The PDK used here is ASAP7 with modified .lib files: the timing, capacitance and power values were changed, while the .lef, .gds and wire RC files are unchanged. All results below are for the modified .lib, and differ from what the original PDK gives.

### config.mk
export PLATFORM = asap7
export DESIGN_NAME = riscv_v_pipe_ctrl
export DESIGN_NICKNAME = d
export VERILOG_FILES = /design/src/rtl/riscv_v_pipe_ctrl.sv
export SDC_FILE = /design/constraint.sdc
export NUM_CORES = 1
export LEC_CHECK = 0
export BC_NLDM_LIB_FILES = /design/modified/asap7sc7p5t_AO_RVT_FF_nldm_211120.lib /design/modified/asap7sc7p5t_INVBUF_RVT_FF_nldm_220122.lib /design/modified/asap7sc7p5t_OA_RVT_FF_nldm_211120.lib /design/modified/asap7sc7p5t_SIMPLE_RVT_FF_nldm_211120.lib /design/modified/asap7sc7p5t_SEQ_RVT_FF_nldm_220123.lib
export BUFFER_PORTS_ARGS = -buffer_cell BUFx2_ASAP7_75t_R
export CORE_MARGIN = 2
export CORE_UTILIZATION = 54
export CORNER = BC
export CTS_CLUSTER_DIAMETER = 40
export DETAILED_ROUTE_END_ITERATION = 10
export PLACE_DENSITY_LB_ADDON = 0.08
export REMOVE_ABC_BUFFERS = 1
export SLEW_MARGIN = 30
export SYNTH_ARGS = -nofsm -noshare
export SYNTH_HDL_FRONTEND = slang
export SYNTH_SLANG_ARGS = --single-unit
### constraint.sdc
# times in ps, capacitances in fF
create_clock -name clk -period 280 [get_ports clk]
set_input_delay 56 -clock clk [delete_from_list [all_inputs] [get_ports clk]]
set_output_delay 56 -clock clk [all_outputs]
set_load 1 [all_outputs]
### src/rtl/riscv_v_pipe_ctrl.sv
// ---------------------------------------------------------------------------
// riscv_v_pipe_ctrl
//   Valid/ready control for a linear chain of NUM_STAGES pipeline stage
//   registers. It generates per-stage load enables and flushes, tracks a
//   valid bit per stage, and supports drain/halt/resume sequencing. It also
//   keeps retire and stall performance counters.
//
// Ports
//   clk, rst        clock; asynchronous active-high reset
//   in_valid/ready  upstream handshake into stage 0
//   out_valid/ready downstream handshake out of stage NUM_STAGES-1
//   stall_req       per-stage hazard hold (bit i holds stage i)
//   flush_req/idx   kill stages 0..flush_idx
//   drain_req       stop intake and empty the pipe; resume leaves HALTED
//   stage_en        load enable per stage register
//   stage_flush     flush per stage register
//   stage_valid     registered valid bit per stage
//   occupancy       popcount of stage_valid
//   drained         high while HALTED
//   retire_cnt      wrapping count of output transfers
//   stall_cnt       saturating count of cycles with a stalled valid stage
//
// state  | meaning
// -------+-----------------------------------------------------------
// RUN    | normal operation, intake open
// DRAIN  | intake closed, pipe keeps advancing until it is empty
// HALTED | pipe empty and idle, drained=1, waiting for resume
// ---------------------------------------------------------------------------
module riscv_v_pipe_ctrl #(
  parameter int NUM_STAGES = 4,
  parameter int CNT_W      = 16,
  localparam int IDX_W     = (NUM_STAGES > 1) ? $clog2(NUM_STAGES) : 1,
  localparam int OCC_W     = $clog2(NUM_STAGES + 1)
) (
  input  logic                  clk,
  input  logic                  rst,
  input  logic                  in_valid,
  output logic                  in_ready,
  input  logic                  out_ready,
  output logic                  out_valid,
  input  logic [NUM_STAGES-1:0] stall_req,
  input  logic                  flush_req,
  input  logic [IDX_W-1:0]      flush_idx,
  input  logic                  drain_req,
  input  logic                  resume,
  output logic [NUM_STAGES-1:0] stage_en,
  output logic [NUM_STAGES-1:0] stage_flush,
  output logic [NUM_STAGES-1:0] stage_valid,
  output logic [OCC_W-1:0]      occupancy,
  output logic                  drained,
  output logic [CNT_W-1:0]      retire_cnt,
  output logic [CNT_W-1:0]      stall_cnt
);

  typedef enum logic [1:0] {
    S_RUN    = 2'd0,
    S_DRAIN  = 2'd1,
    S_HALTED = 2'd2
  } state_t;

  state_t                r_state;
  logic [NUM_STAGES-1:0] r_valid;
  logic [CNT_W-1:0]      r_retire_cnt;
  logic [CNT_W-1:0]      r_stall_cnt;

  logic [NUM_STAGES-1:0] w_ready;
  logic [NUM_STAGES-1:0] w_en;
  logic [NUM_STAGES-1:0] w_flush;
  logic [NUM_STAGES-1:0] w_load;
  logic [NUM_STAGES-1:0] w_valid_nxt;
  logic [OCC_W-1:0]      w_occ;
  logic                  w_in_acc;
  logic                  w_xfer;

  // Backpressure ripples from the output end toward stage 0. The carry is a
  // local so the vector never depends on itself inside this block.
  always_comb begin : ready_chain
    logic w_carry;
    w_carry = out_ready;
    w_ready = '0;
    for (int i = NUM_STAGES - 1; i >= 0; i--) begin
      w_carry    = ~stall_req[i] & (~r_valid[i] | w_carry);
      w_ready[i] = w_carry;
    end
  end

  // Flush index wider than the pipe naturally covers every stage.
  always_comb begin
    w_flush = '0;
    for (int i = 0; i < NUM_STAGES; i++) begin
      w_flush[i] = flush_req & (IDX_W'(i) <= flush_idx);
    end
  end

  always_comb begin
    w_occ = '0;
    for (int i = 0; i < NUM_STAGES; i++) begin
      w_occ = w_occ + OCC_W'(r_valid[i]);
    end
  end

  assign in_ready = w_ready[0] & (r_state == S_RUN) & ~flush_req;
  assign w_in_acc = in_valid & in_ready;

  // Value each stage would load: stage 0 takes the accepted input, stage i
  // takes stage i-1 unless that stage is stalled (then a bubble).
  assign w_load = NUM_STAGES'({r_valid & ~stall_req, w_in_acc});

  // Enables and flushes are forced low while reset is held.
  assign w_en        = w_ready & {NUM_STAGES{~rst}};
  assign stage_en    = w_en;
  assign stage_flush = w_flush & {NUM_STAGES{~rst}};

  // Flush wins over both enable and hold.
  assign w_valid_nxt = ((r_valid & ~w_en) | (w_load & w_en)) & ~w_flush;

  assign out_valid = r_valid[NUM_STAGES-1] & ~stall_req[NUM_STAGES-1];
  assign w_xfer    = out_valid & out_ready;

  always_ff @(posedge clk or posedge rst) begin
    if (rst) begin
      r_state      <= S_RUN;
      r_valid      <= '0;
      r_retire_cnt <= '0;
      r_stall_cnt  <= '0;
    end else begin
      r_valid <= w_valid_nxt;

      if (w_xfer) begin
        r_retire_cnt <= r_retire_cnt + 1'b1;
      end

      if ((|(stall_req & r_valid)) && (r_stall_cnt != '1)) begin
        r_stall_cnt <= r_stall_cnt + 1'b1;
      end

      case (r_state)
        S_RUN: begin
          if (drain_req) begin
            r_state <= S_DRAIN;
          end
        end
        S_DRAIN: begin
          if (w_occ == '0) begin
            r_state <= S_HALTED;
          end
        end
        S_HALTED: begin
          if (resume) begin
            r_state <= S_RUN;
          end
        end
        default: r_state <= S_RUN;
      endcase
    end
  end

  assign stage_valid = r_valid;
  assign occupancy   = w_occ;
  assign drained     = (r_state == S_HALTED);
  assign retire_cnt  = r_retire_cnt;
  assign stall_cnt   = r_stall_cnt;

endmodule

### asap7_excerpts/config.mk
# From asap7/config.mk (excerpt)
# The design's config.mk overrides what is set with ?=.
export DONT_USE_CELLS          = *x1p*_ASAP7* *xp*_ASAP7*
export DONT_USE_CELLS          += SDF* ICG*
export PLACE_DENSITY ?= 0.60
export MIN_ROUTING_LAYER       ?= M2
export MIN_CLK_ROUTING_LAYER   ?= M4
export MAX_ROUTING_LAYER       ?= M7
### asap7_excerpts/tech.lef
# From asap7/lef/asap7_tech_1x_201209.lef (excerpt)
LAYER M2
  TYPE ROUTING ;
  DIRECTION HORIZONTAL ;
  WIDTH 0.018 ;
  PITCH 0.045 0.036 ;
END M2
LAYER M3
  TYPE ROUTING ;
  DIRECTION VERTICAL ;
  PITCH 0.036 ;
  WIDTH 0.018 ;
END M3
LAYER M4
  TYPE ROUTING ;
  DIRECTION HORIZONTAL ;
  PITCH 0.048 ;
  WIDTH 0.024 ;
END M4
LAYER M5
  TYPE ROUTING ;
  DIRECTION VERTICAL ;
  PITCH 0.048 ;
  WIDTH 0.024 ;
END M5
LAYER M6
  TYPE ROUTING ;
  DIRECTION HORIZONTAL ;
  PITCH 0.064 ;
  WIDTH 0.032 ;
END M6
LAYER M7
  TYPE ROUTING ;
  DIRECTION VERTICAL ;
  PITCH 0.064 ;
  WIDTH 0.032 ;
  TYPE ROUTING ;
  DIRECTION VERTICAL ;
END M7
# From asap7/lef/asap7sc7p5t_28_R_1x_220121a.lef (excerpt)
SITE asap7sc7p5t
  CLASS CORE ;
  SIZE 0.054 BY 0.270 ;
END asap7sc7p5t
### asap7_excerpts/setRC.tcl
# From asap7/setRC.tcl (excerpt)
# Resistance in kohm and capacitance in fF, per um of wire. Final timing uses extracted values instead.
set_layer_rc -layer M2 -resistance 4.62311E-02 -capacitance 1.84542E-01
set_layer_rc -layer M3 -resistance 3.63251E-02 -capacitance 1.53955E-01
set_layer_rc -layer M4 -resistance 2.03083E-02 -capacitance 1.89434E-01
set_layer_rc -layer M5 -resistance 1.93005E-02 -capacitance 1.71593E-01
set_layer_rc -layer M6 -resistance 1.18619E-02 -capacitance 1.76146E-01
set_layer_rc -layer M7 -resistance 1.25311E-02 -capacitance 1.47030E-01
set_wire_rc -signal -resistance 3.23151E-02 -capacitance 1.73323E-01
set_wire_rc -clock -resistance 5.13971E-02 -capacitance 1.44549E-01
### asap7_excerpts/modified/cells.lib
/* modified .lib: these are not the original PDK's values */
/* Excerpt of the modified library that the flow read. Cells: for some kinds of gate, the type with
   the most instances after synthesis of run 1. Some cells of the worst setup path after layout of
   run 1 are included. Some of that path's arcs have their delay table, with only the index points
   near the path's slews and loads. Further tables are examples, with their first few index points
   only. All files have the units and conditions of the first. Everything else is left out. */
/* /design/modified/asap7sc7p5t_AO_RVT_FF_nldm_211120.lib (modified) */
library (asap7sc7p5t_AO_RVT_FF_nldm_211120) {
  delay_model : table_lookup;
  capacitive_load_unit (1,ff);
  leakage_power_unit : "1pW";
  time_unit : "1ps";
  voltage_unit : "1V";
  input_threshold_pct_fall : 50;
  input_threshold_pct_rise : 50;
  nom_voltage : 0.77;
  output_threshold_pct_fall : 50;
  output_threshold_pct_rise : 50;
  slew_lower_threshold_pct_fall : 10;
  slew_lower_threshold_pct_rise : 10;
  slew_upper_threshold_pct_fall : 90;
  slew_upper_threshold_pct_rise : 90;
  lu_table_template (delay_template_7x7_x1) {
    variable_1 : input_net_transition;
    variable_2 : total_output_net_capacitance;
  }
  cell (AO21x1_ASAP7_75t_R) {
    area : 0.08748;
    pin (Y) {
      direction : output;
      function : "(A1 * A2) + (B)";
      max_capacitance : 46.08;
      timing () {
        related_pin : "A2";
        timing_sense : positive_unate;
        timing_type : combinational;
        cell_rise (delay_template_7x7_x1) {
          index_1 ("10, 20, 40");
          index_2 ("0.72, 1.44, 2.88");
          values ( \
            "17.354, 20.2108, 25.3402", \
            "20.0886, 23.0153, 28.1809", \
            "23.4898, 26.3998, 31.6424" \
          );
        }
      }
    }
    pin (A1) {
      direction : input;
      capacitance : 0.570407;
    }
    pin (A2) {
      direction : input;
      capacitance : 0.583439;
    }
    pin (B) {
      direction : input;
      capacitance : 0.583706;
    }
  }
  cell (AOI21x1_ASAP7_75t_R) {
    area : 0.11664;
    leakage_power () {
      value : 41.2042;
    }
    pin (Y) {
      direction : output;
      function : "(!A1 * !B) + (!A2 * !B)";
      max_capacitance : 23.04;
    }
    pin (A1) {
      direction : input;
      capacitance : 1.14061;
    }
    pin (A2) {
      direction : input;
      capacitance : 1.00259;
    }
    pin (B) {
      direction : input;
      capacitance : 1.14229;
    }
  }
}
/* /design/modified/asap7sc7p5t_INVBUF_RVT_FF_nldm_220122.lib (modified) */
library (asap7sc7p5t_INVBUF_RVT_FF_nldm_211120) {
  lu_table_template (delay_template_7x7_x1) {
    variable_1 : input_net_transition;
    variable_2 : total_output_net_capacitance;
  }
  power_lut_template (power_template_7x7_x1) {
    variable_1 : input_transition_time;
    variable_2 : total_output_net_capacitance;
  }
  cell (BUFx2_ASAP7_75t_R) {
    area : 0.0729;
    leakage_power () {
      value : 63.4944;
    }
    pin (Y) {
      direction : output;
      function : "A";
      max_capacitance : 92.16;
      timing () {
        related_pin : "A";
        timing_sense : positive_unate;
        timing_type : combinational;
        cell_rise (delay_template_7x7_x1) {
          index_1 ("5, 10, 20");
          index_2 ("1.44, 2.88");
          values ( \
            "11.293, 13.3283", \
            "12.65, 14.6801", \
            "15.0548, 17.0722" \
          );
        }
      }
    }
    pin (A) {
      direction : input;
      capacitance : 0.467404;
    }
  }
  cell (INVx1_ASAP7_75t_R) {
    area : 0.04374;
    leakage_power () {
      value : 25.7668;
    }
    pin (Y) {
      direction : output;
      function : "!A";
      max_capacitance : 46.08;
      timing () {
        related_pin : "A";
        timing_sense : negative_unate;
        timing_type : combinational;
        cell_rise (delay_template_7x7_x1) {
          index_1 ("5, 10, 20");
          index_2 ("0.72, 1.44, 2.88");
          values ( \
            "4.42733, 6.11076, 9.4072", \
            "5.68724, 7.54427, 10.8259", \
            "7.47025, 9.93696, 13.8239" \
          );
        }
      }
      internal_power () {
        related_pin : "A";
        rise_power (power_template_7x7_x1) {
          index_1 ("5, 10");
          index_2 ("0.72, 1.44");
          values ( \
            "0.212315, 0.218665", \
            "0.204423, 0.208245" \
          );
        }
      }
    }
    pin (A) {
      direction : input;
      capacitance : 0.546973;
    }
  }
}
/* /design/modified/asap7sc7p5t_OA_RVT_FF_nldm_211120.lib (modified) */
library (asap7sc7p5t_OA_RVT_FF_nldm_211120) {
  lu_table_template (delay_template_7x7_x1) {
    variable_1 : input_net_transition;
    variable_2 : total_output_net_capacitance;
  }
  cell (OAI21x1_ASAP7_75t_R) {
    area : 0.11664;
    leakage_power () {
      value : 54.029;
    }
    pin (Y) {
      direction : output;
      function : "(!A1 * !A2) + (!B)";
      max_capacitance : 46.08;
      timing () {
        related_pin : "A1";
        timing_sense : negative_unate;
        timing_type : combinational;
        cell_rise (delay_template_7x7_x1) {
          index_1 ("5, 10");
          index_2 ("0.72, 1.44, 2.88");
          values ( \
            "8.46275, 10.5894, 14.7042", \
            "10.1338, 12.2271, 16.3544" \
          );
        }
      }
    }
    pin (A1) {
      direction : input;
      capacitance : 1.20203;
    }
    pin (A2) {
      direction : input;
      capacitance : 1.04655;
    }
    pin (B) {
      direction : input;
      capacitance : 1.33752;
    }
  }
}
/* /design/modified/asap7sc7p5t_SIMPLE_RVT_FF_nldm_211120.lib (modified) */
library (asap7sc7p5t_SIMPLE_RVT_FF_nldm_250407) {
  lu_table_template (delay_template_7x7) {
    variable_1 : input_net_transition;
    variable_2 : total_output_net_capacitance;
  }
  power_lut_template (power_template_7x7) {
    variable_1 : input_transition_time;
    variable_2 : total_output_net_capacitance;
  }
  cell (AND2x2_ASAP7_75t_R) {
    area : 0.08748;
    cell_leakage_power : 62.1449;
    leakage_power () {
      value : 62.1449;
    }
    pin (Y) {
      direction : output;
      function : "(A * B)";
      max_capacitance : 92.16;
    }
    pin (A) {
      direction : input;
      capacitance : 0.441111;
    }
    pin (B) {
      direction : input;
      capacitance : 0.450069;
    }
  }
  cell (AND4x1_ASAP7_75t_R) {
    area : 0.10206;
    pin (Y) {
      direction : output;
      function : "(A * B * C * D)";
      max_capacitance : 46.08;
      timing () {
        related_pin : "C";
        timing_sense : positive_unate;
        timing_type : combinational;
        cell_rise (delay_template_7x7) {
          index_1 ("20, 40");
          index_2 ("0.72, 1.44, 2.88");
          values ( \
            "32.5488, 36.5531, 43.2667", \
            "35.6048, 39.7376, 46.6013" \
          );
        }
      }
    }
    pin (A) {
      direction : input;
      capacitance : 0.51292;
    }
    pin (B) {
      direction : input;
      capacitance : 0.47881;
    }
    pin (C) {
      direction : input;
      capacitance : 0.477447;
    }
    pin (D) {
      direction : input;
      capacitance : 0.491444;
    }
  }
  cell (FAx1_ASAP7_75t_R) {
    area : 0.20412;
    cell_leakage_power : 103.255;
    leakage_power () {
      value : 103.255;
    }
    pin (CON) {
      direction : output;
      function : "(!A * !B) + (!A * !CI) + (!B * !CI)";
      max_capacitance : 46.08;
      timing () {
        related_pin : "A";
        timing_sense : negative_unate;
        timing_type : combinational;
        cell_rise (delay_template_7x7) {
          index_1 ("5, 10");
          index_2 ("0.72, 1.44");
          values ( \
            "11.7987, 14.9738", \
            "12.9363, 16.1221" \
          );
        }
      }
    }
    pin (SN) {
      direction : output;
      function : "(A * B * !CI) + (A * !B * CI) + (!A * B * CI) + (!A * !B * !CI)";
      max_capacitance : 46.08;
    }
    pin (A) {
      direction : input;
      capacitance : 2.00241;
    }
    pin (B) {
      direction : input;
      capacitance : 2.19714;
    }
    pin (CI) {
      direction : input;
      capacitance : 1.61826;
    }
  }
  cell (NAND3x1_ASAP7_75t_R) {
    area : 0.16038;
    cell_leakage_power : 49.1234;
    leakage_power () {
      value : 49.1234;
    }
    pin (Y) {
      direction : output;
      function : "(!A) + (!B) + (!C)";
      max_capacitance : 46.08;
      timing () {
        related_pin : "A";
        timing_sense : negative_unate;
        timing_type : combinational;
        cell_rise (delay_template_7x7) {
          index_1 ("5, 10");
          index_2 ("0.72, 1.44");
          values ( \
            "9.1259, 11.887", \
            "11.1731, 13.8679" \
          );
        }
      }
    }
    pin (A) {
      direction : input;
      capacitance : 1.49171;
    }
    pin (B) {
      direction : input;
      capacitance : 1.45106;
    }
    pin (C) {
      direction : input;
      capacitance : 1.40008;
    }
  }
  cell (NOR2x1_ASAP7_75t_R) {
    area : 0.08748;
    cell_leakage_power : 28.4412;
    leakage_power () {
      value : 28.4412;
    }
    pin (Y) {
      direction : output;
      function : "(!A * !B)";
      max_capacitance : 46.08;
      timing () {
        related_pin : "A";
        timing_sense : negative_unate;
        timing_type : combinational;
        cell_rise (delay_template_7x7) {
          index_1 ("5, 10, 20");
          index_2 ("0.72, 1.44");
          values ( \
            "6.10934, 7.81028", \
            "7.20671, 8.96194", \
            "8.62048, 10.7132" \
          );
        }
      }
    }
    pin (A) {
      direction : input;
      capacitance : 0.81708;
    }
    pin (B) {
      direction : input;
      capacitance : 0.828143;
    }
  }
  cell (OR2x2_ASAP7_75t_R) {
    area : 0.08748;
    pin (Y) {
      direction : output;
      function : "(A) + (B)";
      max_capacitance : 92.16;
      timing () {
        related_pin : "A";
        timing_sense : positive_unate;
        timing_type : combinational;
        cell_rise (delay_template_7x7) {
          index_1 ("20, 40");
          index_2 ("1.44, 2.88, 5.76");
          values ( \
            "26.1124, 29.3776, 35.1445", \
            "32.0371, 35.367, 41.2121" \
          );
        }
      }
    }
    pin (A) {
      direction : input;
      capacitance : 0.407624;
    }
    pin (B) {
      direction : input;
      capacitance : 0.40615;
    }
  }
  cell (OR3x1_ASAP7_75t_R) {
    area : 0.08748;
    cell_leakage_power : 59.7015;
    leakage_power () {
      value : 59.7015;
    }
    pin (Y) {
      direction : output;
      function : "(A) + (B) + (C)";
      max_capacitance : 46.08;
    }
    pin (A) {
      direction : input;
      capacitance : 0.464123;
    }
    pin (B) {
      direction : input;
      capacitance : 0.435363;
    }
    pin (C) {
      direction : input;
      capacitance : 0.45885;
    }
  }
  cell (TIEHIx1_ASAP7_75t_R) {
    area : 0.04374;
    cell_leakage_power : 0.709174;
    leakage_power () {
      value : 0.709174;
    }
    pin (H) {
      direction : output;
      function : "1";
    }
  }
  cell (XNOR2x2_ASAP7_75t_R) {
    area : 0.16038;
    cell_leakage_power : 61.746;
    leakage_power () {
      value : 61.746;
    }
    pin (Y) {
      direction : output;
      function : "(A * B) + (!A * !B)";
      max_capacitance : 92.16;
      timing () {
        related_pin : "A";
        timing_sense : non_unate;
        timing_type : combinational;
        cell_rise (delay_template_7x7) {
          index_1 ("5, 10");
          index_2 ("1.44, 2.88, 5.76");
          values ( \
            "27.5779, 30.5936, 36.0078", \
            "29.1146, 32.1375, 37.5462" \
          );
        }
      }
      internal_power () {
        related_pin : "B";
        rise_power (power_template_7x7) {
          index_1 ("5, 10, 20");
          index_2 ("1.44, 2.88");
          values ( \
            "1.69126, 1.71795", \
            "1.67511, 1.7002", \
            "1.66531, 1.69091" \
          );
        }
      }
    }
    pin (A) {
      direction : input;
      capacitance : 0.81168;
    }
    pin (B) {
      direction : input;
      capacitance : 0.760755;
    }
  }
}
/* /design/modified/asap7sc7p5t_SEQ_RVT_FF_nldm_220123.lib (modified) */
library (asap7sc7p5t_SEQ_RVT_FF_nldm_220123) {
  lu_table_template (delay_template_7x7) {
    variable_1 : input_net_transition;
    variable_2 : total_output_net_capacitance;
  }
  power_lut_template (passive_power_template_7x1) {
    variable_1 : input_transition_time;
  }
  cell (DFFASRHQNx1_ASAP7_75t_R) {
    area : 0.37908;
    leakage_power () {
      value : 146.817;
    }
    pin (QN) {
      direction : output;
      function : "IQN";
      max_capacitance : 46.08;
      timing () {
        related_pin : "CLK";
        timing_sense : non_unate;
        timing_type : rising_edge;
        cell_rise (delay_template_7x7) {
          index_1 ("10, 20");
          index_2 ("0.72, 1.44, 2.88");
          values ( \
            "33.0747, 36.1209, 41.1367", \
            "35.4034, 38.4499, 43.4653" \
          );
        }
      }
    }
    pin (CLK) {
      direction : input;
      capacitance : 0.372332;
      internal_power () {
        when : "(!D * !RESETN * !SETN * !QN)";
        rise_power (passive_power_template_7x1) {
          index_1 ("5, 10");
          values ( \
            "0.4683, 0.461524" \
          );
        }
      }
    }
    pin (D) {
      direction : input;
      capacitance : 0.461337;
    }
    pin (RESETN) {
      direction : input;
      capacitance : 0.594153;
    }
    pin (SETN) {
      direction : input;
      capacitance : 0.8617;
    }
    ff (IQN,IQNN) {
      clear : "!SETN";
      clocked_on : "CLK";
      next_state : "!D";
      preset : "!RESETN";
    }
  }
}
The following results are with the modified .lib, not the original.
The excerpt's cells in the synthesized netlist of run 1 --
Instances and area:
- INVx1 | count 46, area 2.012 sq um
- DFFASRHQNx1 | count 38, area 14.405 sq um
- NOR2x1 | count 16, area 1.400 sq um
- OR3x1 | count 16, area 1.400 sq um
- XNOR2x2 | count 14, area 2.245 sq um
- AND2x2 | count 10, area 0.875 sq um
- OAI21x1 | count 5, area 0.583 sq um
- BUFx2 | count 5, area 0.364 sq um
- AOI21x1 | count 4, area 0.467 sq um
- AND4x1 | count 4, area 0.408 sq um
- AO21x1 | count 4, area 0.350 sq um
- OR2x2 | count 3, area 0.262 sq um
- NAND3x1 | count 2, area 0.321 sq um
- FAx1 | count 1, area 0.204 sq um
- TIEHIx1 | count 1, area 0.044 sq um
- types not in the excerpt (14) | count 45, area 5.540 sq um
- total | count 214, area 30.880 sq um

Worst setup path after layout of run 1, arc by arc --
With extracted wires. A load is pins plus wire; the timer also models wire resistance, so a delay can differ from the table's value at that load.
Start of the path: path type register to output, clock arrival at the launching flip-flop 30.1 ps
Arc by arc:
- DFFASRHQNx1 | pins CLK to QN, edge in and out rise to rise, input wire delay 0.0 ps, input slew 17.7 ps, fanout 4, load 2.39 fF, arc delay 41.1 ps
- OR2x2 | pins A to Y, edge in and out rise to rise, input wire delay 0.2 ps, input slew 21.2 ps, fanout 2, load 1.20 fF, arc delay 25.9 ps
- AO21x1 | pins A2 to Y, edge in and out rise to rise, input wire delay 0.1 ps, input slew 10.2 ps, fanout 2, load 1.21 fF, arc delay 19.3 ps
- AO21x1 | pins A2 to Y, edge in and out rise to rise, input wire delay 0.1 ps, input slew 13.3 ps, fanout 3, load 1.89 fF, arc delay 22.7 ps
- AO21x1 | pins A2 to Y, edge in and out rise to rise, input wire delay 0.1 ps, input slew 18.5 ps, fanout 3, load 2.60 fF, arc delay 26.7 ps
- AND4x1 | pins C to Y, edge in and out rise to rise, input wire delay 0.2 ps, input slew 23.9 ps, fanout 1, load 0.54 fF, arc delay 32.2 ps
- BUFx2 | pins A to Y, edge in and out rise to rise, input wire delay 0.0 ps, input slew 13.0 ps, fanout 1, load 1.22 fF, arc delay 13.0 ps
End of the path: arrival 211.8 ps, required time 224.0 ps, slack 12.2 ps

The following results are with the modified .lib, not the original.
==> results of run 1 <==
==> through the flow <==
step                hold slack (ps)  std cells  area, um2  power, uW  util, %
global placement               36.3        365       38.4        484     70.2
global route                   31.1        376       39.8        641     72.7
finish                         33.3        376       39.8        622     72.7
floorplan                      33.7        245       32.0        428        -
detailed placement             36.7        365       38.4        485     70.2
CTS                            32.2        373       39.5        627     72.3
==> what timing repair did <==
item | CTS | global route
endpoints found under the hold margin | 0 | 0
setup endpoints to repair | 0 | 2
hold buffers | 0 | 0
setup buffers | 0 | 3
==> layer usage <==
layer	routed length, um	share of wire [%]
M2	239	39
M5	31	5.0
M3	280	46
M4	62	10
M7	0	0
M6	0	0
==> layout by cell type, fill, tap and decap left out, drive strengths merged <==
cell | Yosys | routed
BUF | 6 | 77
AOI21 | 4 | 4
INV | 47 | 47
OR2 | 3 | 3
TIEHI | 1 | 38
OA21 | 5 | 5
DFFASRHQN | 38 | 38
OAI21 | 5 | 5
FA | 1 | 1
AO22 | 3 | 3
AND2 | 10 | 10
AO21 | 4 | 4
NOR2 | 16 | 16
XOR2 | 1 | 1
OR4 | 14 | 14
OAI22 | 1 | 1
OR5 | 1 | 1
NAND3 | 2 | 2
OR3 | 18 | 18
AND3 | 4 | 4
OA211 | 3 | 3
XNOR2 | 22 | 22
AND4 | 4 | 4
AOI22 | 1 | 1
==> flip-flops by register name, indices dropped and copies added, names as in the netlist <==
signal	flops
r_state	2
stage_valid	4
retire_cnt	16
stall_cnt	16
==> logic make-up after synthesis <==
kind of cell / count (synthesis) / share of synthesized area, %
buf+inv: 53 / 8.36
fa+ha+maj: 1 / 0.661
compound gates: 26 / 9.54
xor+xnor: 23 / 12.3
simple gates: 72 / 22.3
flops: 38 / 46.6
other cells: 1 / 0.142
==> worst max-delay path, stage by stage, from the launching register on <==
cell and delay, ps:
DFFASRHQNx1 41, OR2x2 26, AO21x1 19, AO21x1 23, AO21x1 27, AND4x1 32
BUFx2 13
==> final cells by class <==
class	instances	area share (%)
Sequential cell	38	36.2
Tap cell	54	3.96
Clock buffer	8	2.78
Tie cell	38	4.18
Inverter	47	5.20
Multi-Input combinational cell	122	34.8
Timing Repair Buffer	69	12.9
==> power by group <==
part           total, uW  internal (uW)  switching (uW)
clock network        145           89.9            55.2
logic                167           99.4            67.8
registers            310            281            28.5
==> final timing paths <==
| path | from | end | cells past startpoint |
|---|---|---|---|
| hold reg to reg | retire_cnt[15]$_DFFE_PP0P_ | retire_cnt[15]$_DFFE_PP0P_ | 2 |
| min in group asynchronous | rst | stall_cnt[15]$_DFFE_PP0P_ | 2 |
| setup / recovery | stage_valid[3]$_DFF_PP0_ | in_ready | 6 |
| max in group asynchronous | rst | stall_cnt[6]$_DFFE_PP0P_ | 3 |
| hold / removal | flush_idx[1] | stage_valid[2]$_DFF_PP0_ | 2 |
| setup reg to reg | stall_cnt[6]$_DFFE_PP0P_ | stall_cnt[2]$_DFFE_PP0P_ | 5 |
==> impl_metrics.ini, run 1 <==
[die]
rows = 27
start_util_pct = 56.4
num_io_pins = 63
die_h_um = 11.6
core_area_um2 = 54.7
die_x_um = 11.6
dieArea_um2 = 134

[power_and_ir_drop]
ir_drop_mv = 3.99
leakage_uw = 0.0144
p_per_area_nw_per_um2 = 15600

[run]
cap_violations = 0

[hold_path]
hp-class = in2reg

[critical_path]
reg2reg_slack_ps = 29
required_ps = 224
crit_arrival_ps = 212
crit_path_end_kind = primary output
critPathLaunchType = flop
critPathKind = reg2out
crit_fanout = 4

[logic_synthesis]
synthFlopType = DFFASRHQNx1
synth_area_leaders = DFFASRHQNx1, XNOR2x2, INVx1
synth_seq_cells = 38
async_reset_ff_share_pct = 100
yosys.area.top_type = DFFASRHQNx1
netlist_area_um2 = 30.9
ys_top_cells_by_count = INVx1, DFFASRHQNx1, NOR2x1, OR3x1, XNOR2x2
netlist.area_leader.share_pct = 46.6
ys_seq_area_share_pct = 46.6
postSynthAreaPerCell_um2 = 0.144
synth_cell_type_count = 29
synthCells = 214
synth_warnings = 1
synth.most_common_cell = INVx1

[placement]
dp_hpwl_um = 509
dp_slack_ps = 24.9
gp_routability_congestion = 0.561
portBuffers = 62

[routing]
drt-total-wl_um = 614
dr.pass1.iters = 3
dr_total_vias = 2197
drc_errors = 0
drtIter0Drc = 52
avgViaCountPerCell = 5.84
ant_nets = 0
wl_per_cell_um = 1.63

[cts]
clkSinkCount = 38
cts.repair.resized = 0
root_buffer = BUFx2
cts.clk_slew.worst_paths_ps = 20
clk_latency_ps = 31
cts_tree = built
cts_made_buffers = 5
htreeDepth = 2
clockBufferDepth = 2

[timing]
final.min_clock_period_ps = 268
grt_setup_unrepaired = false
slew_headroom_pct = 78.7
drv_slew = 0
fmax_mhz = 3730
hold_violations = 0
tightest_slew_ps = 68.3
setup_violations = 0
clock_skew_ps = 3.21
finalWorstSetupSlack_ps = 12.2
fin_crit_sh_pct = 95.7
setup_tns_ps = 0

[global_route]
gr-total-overflow = 0
grt_max_degree = 21
grt-busiest-layer = M2
grt_pass1_vias = 2060
grtUsagem2_pct = 12.5
track_usage_pct = 5.63
grt_pass1_wl_um = 986
use_m3_pct = 10.5
grt_use_m4_pct = 2.69

[cells_and_area]
syn2layout_area_growth_pct = 28.9
final_nets = 335
multi_input_area_um2 = 13.9
n_fill_cell = 296
layout-drive-gt1-share_pct = 37.6
antenna_cells = 0
register_area_um2 = 14.4

[outcome]
status = complete, no violations
No activity file was read; power rests on OpenSTA's default activity.
==> run 2, diff against run 1 <==
--- a/constraint.sdc
+++ b/constraint.sdc
@@ -4,2 +4,2 @@
 set_output_delay 56 -clock clk [all_outputs]
-set_load 1 [all_outputs]
+set_load 2 [all_outputs]
The following results are with the modified .lib, not the original.
==> run 2 against run 1 <==
Against the previous run:
- first-iteration DRC count up 19%
- combinational power up 8%
- via count up 1.3%
- fmax down 0.44%
- wire length up 0.33%
==> impl_metrics.ini, run 2 (same netlist as run 1, synthesis figures left out) <==
[die]
rows = 27
start_util_pct = 56.4
dieArea_um2 = 134
die_h_um = 11.6
die_x_um = 11.6
core_area_um2 = 54.7
num_io_pins = 63

[hold_path]
hp-class = in2reg

[timing]
setup_tns_ps = 0
final.min_clock_period_ps = 269
fin_crit_sh_pct = 96.1
hold_violations = 0
grt_setup_unrepaired = true
clock_skew_ps = 2.28
setup_violations = 0
slew_headroom_pct = 77.7
holdWs_ps = 35.0
tightest_slew_ps = 71.3
drv_slew = 0
fmax_mhz = 3720

[critical_path]
critical_path.top_delay_family = adder cells
crit_top_cell = INVx1
crit_path_end_kind = primary output
slowest_delay_ps = 47
path_cells = BUFx3 -> INVx1 -> FAx1 -> OR3x1 -> INVx1 -> NOR2x1 -> BUFx2
critical_path_buf_inv_count = 4
crit_fanout = 5
crit_arrival_ps = 213
required_ps = 224
critPathKind = reg2out
critPathLaunchType = flop
timing.critical_path.slowest_stage_cell = FAx1

[routing]
dr_wl_m4_um = 77
ant_nets = 0
wl_m2_um = 226
drtIter0Drc = 62
dr.pass1.iters = 2
avgViaCountPerCell = 5.97
wl_per_cell_um = 1.65
drt-total-wl_um = 616
dr_total_vias = 2226
drc_errors = 0
wl_m3_um = 280

[cts]
cts.clk_slew.worst_paths_ps = 17
cts_made_buffers = 5
ctsHoldBuffers = 0
clk_latency_ps = 30
root_buffer = BUFx2
cts_tree = built
clkSinkCount = 38
clockBufferDepth = 2
htreeDepth = 2

[cells_and_area]
final_nets = 334
syn2layout_area_growth_pct = 26.8
final_cell_mix = BUFx2, INVx1, DFFASRHQNx1, TIEHIx1
finalInstanceArea_um2 = 39.2
multi_input_area_um2 = 13.9
layout_commonest_cell = BUFx2
layout-drive-gt1-share_pct = 37.3
antenna_cells = 0
n_fill_cell = 315
register_area_um2 = 14.4
fin_util_pct = 71.6

[global_route]
grt_max_degree = 27
grt_use_m4_pct = 3.07
grt_pass1_wl_um = 1000
grt_pass1_vias = 2038
gr-total-overflow = 0
track_usage_pct = 5.69
grt-busiest-layer = M2
grtUsagem2_pct = 12.3
use_m3_pct = 10.7

[power_and_ir_drop]
leakage_uw = 0.0139
p_per_area_nw_per_um2 = 14700
ir_drop_mv = 3.84
finalPower_uw = 577

[outcome]
status = complete, no violations

[placement]
portBuffers = 62
dp_hpwl_um = 502
gp_routability_congestion = 0.558
place_area_um2 = 38.4

[run]
cap_violations = 0
## run 2: cell count changes in the layout (fill, tap and decap cells not counted), sizes merged
| cell | before | now |
|---|---|---|
| BUF | 77 | 74 |
## run 2: final timing paths
check / cells after the start / startpoint / slack [ps] / to
worst max-delay path: 7 / stage_valid[3]$_DFF_PP0_ / 11 / occupancy[1]
worst min-delay path: 2 / flush_idx[1] / 35 / stage_valid[2]$_DFF_PP0_
worst max register to register: 5 / stall_cnt[6]$_DFFE_PP0P_ / 27 / stall_cnt[2]$_DFFE_PP0P_
worst min register to register: 2 / retire_cnt[15]$_DFFE_PP0P_ / 37 / retire_cnt[15]$_DFFE_PP0P_
max in group asynchronous: 4 / rst / 195 / retire_cnt[3]$_DFFE_PP0P_
min in group asynchronous: 3 / rst / 39 / r_state[1]$_DFFE_PP0P_
## run 2: power breakdown
part	leakage [uW]	internal, uW	total [uW]	switching, uW
Combinational	0.0103	100	180	80.2
Clock	0.000270	36.2	86.4	50.2
Sequential	0.00332	282	310	28.7
## run 2: cell type report
| class | count | area share, % |
|---|---|---|
| tie cells | 38 | 4.24 |
| multi-input cells | 122 | 35.4 |
| clock buffers | 6 | 1.38 |
| flip-flops and latches | 38 | 36.8 |
| well taps | 54 | 4.02 |
| inverters | 47 | 5.29 |
| repair buffers | 68 | 12.9 |
## run 2: timing repair
item / CTS / global route
endpoints found under the setup margin: 0 / 2
setup buffers: 0 / 2
resized for setup: 0 / 1
## run 2: metrics by stage
step / std cells / worst slack (ps)
after floorplan: 245 / 37.8
after global placement: 365 / 25.3
after detailed placement: 365 / 23.5
after CTS: 371 / 3.58
after global routing: 373 / -0.960
final: 373 / 11.0
## run 2: routing by layer
metal	part of all wire [%]	vias up
M5	5.0	0
M6	0	0
M2	37	1191
M3	45	158
M1	-	841
M7	0	-
M4	13	36
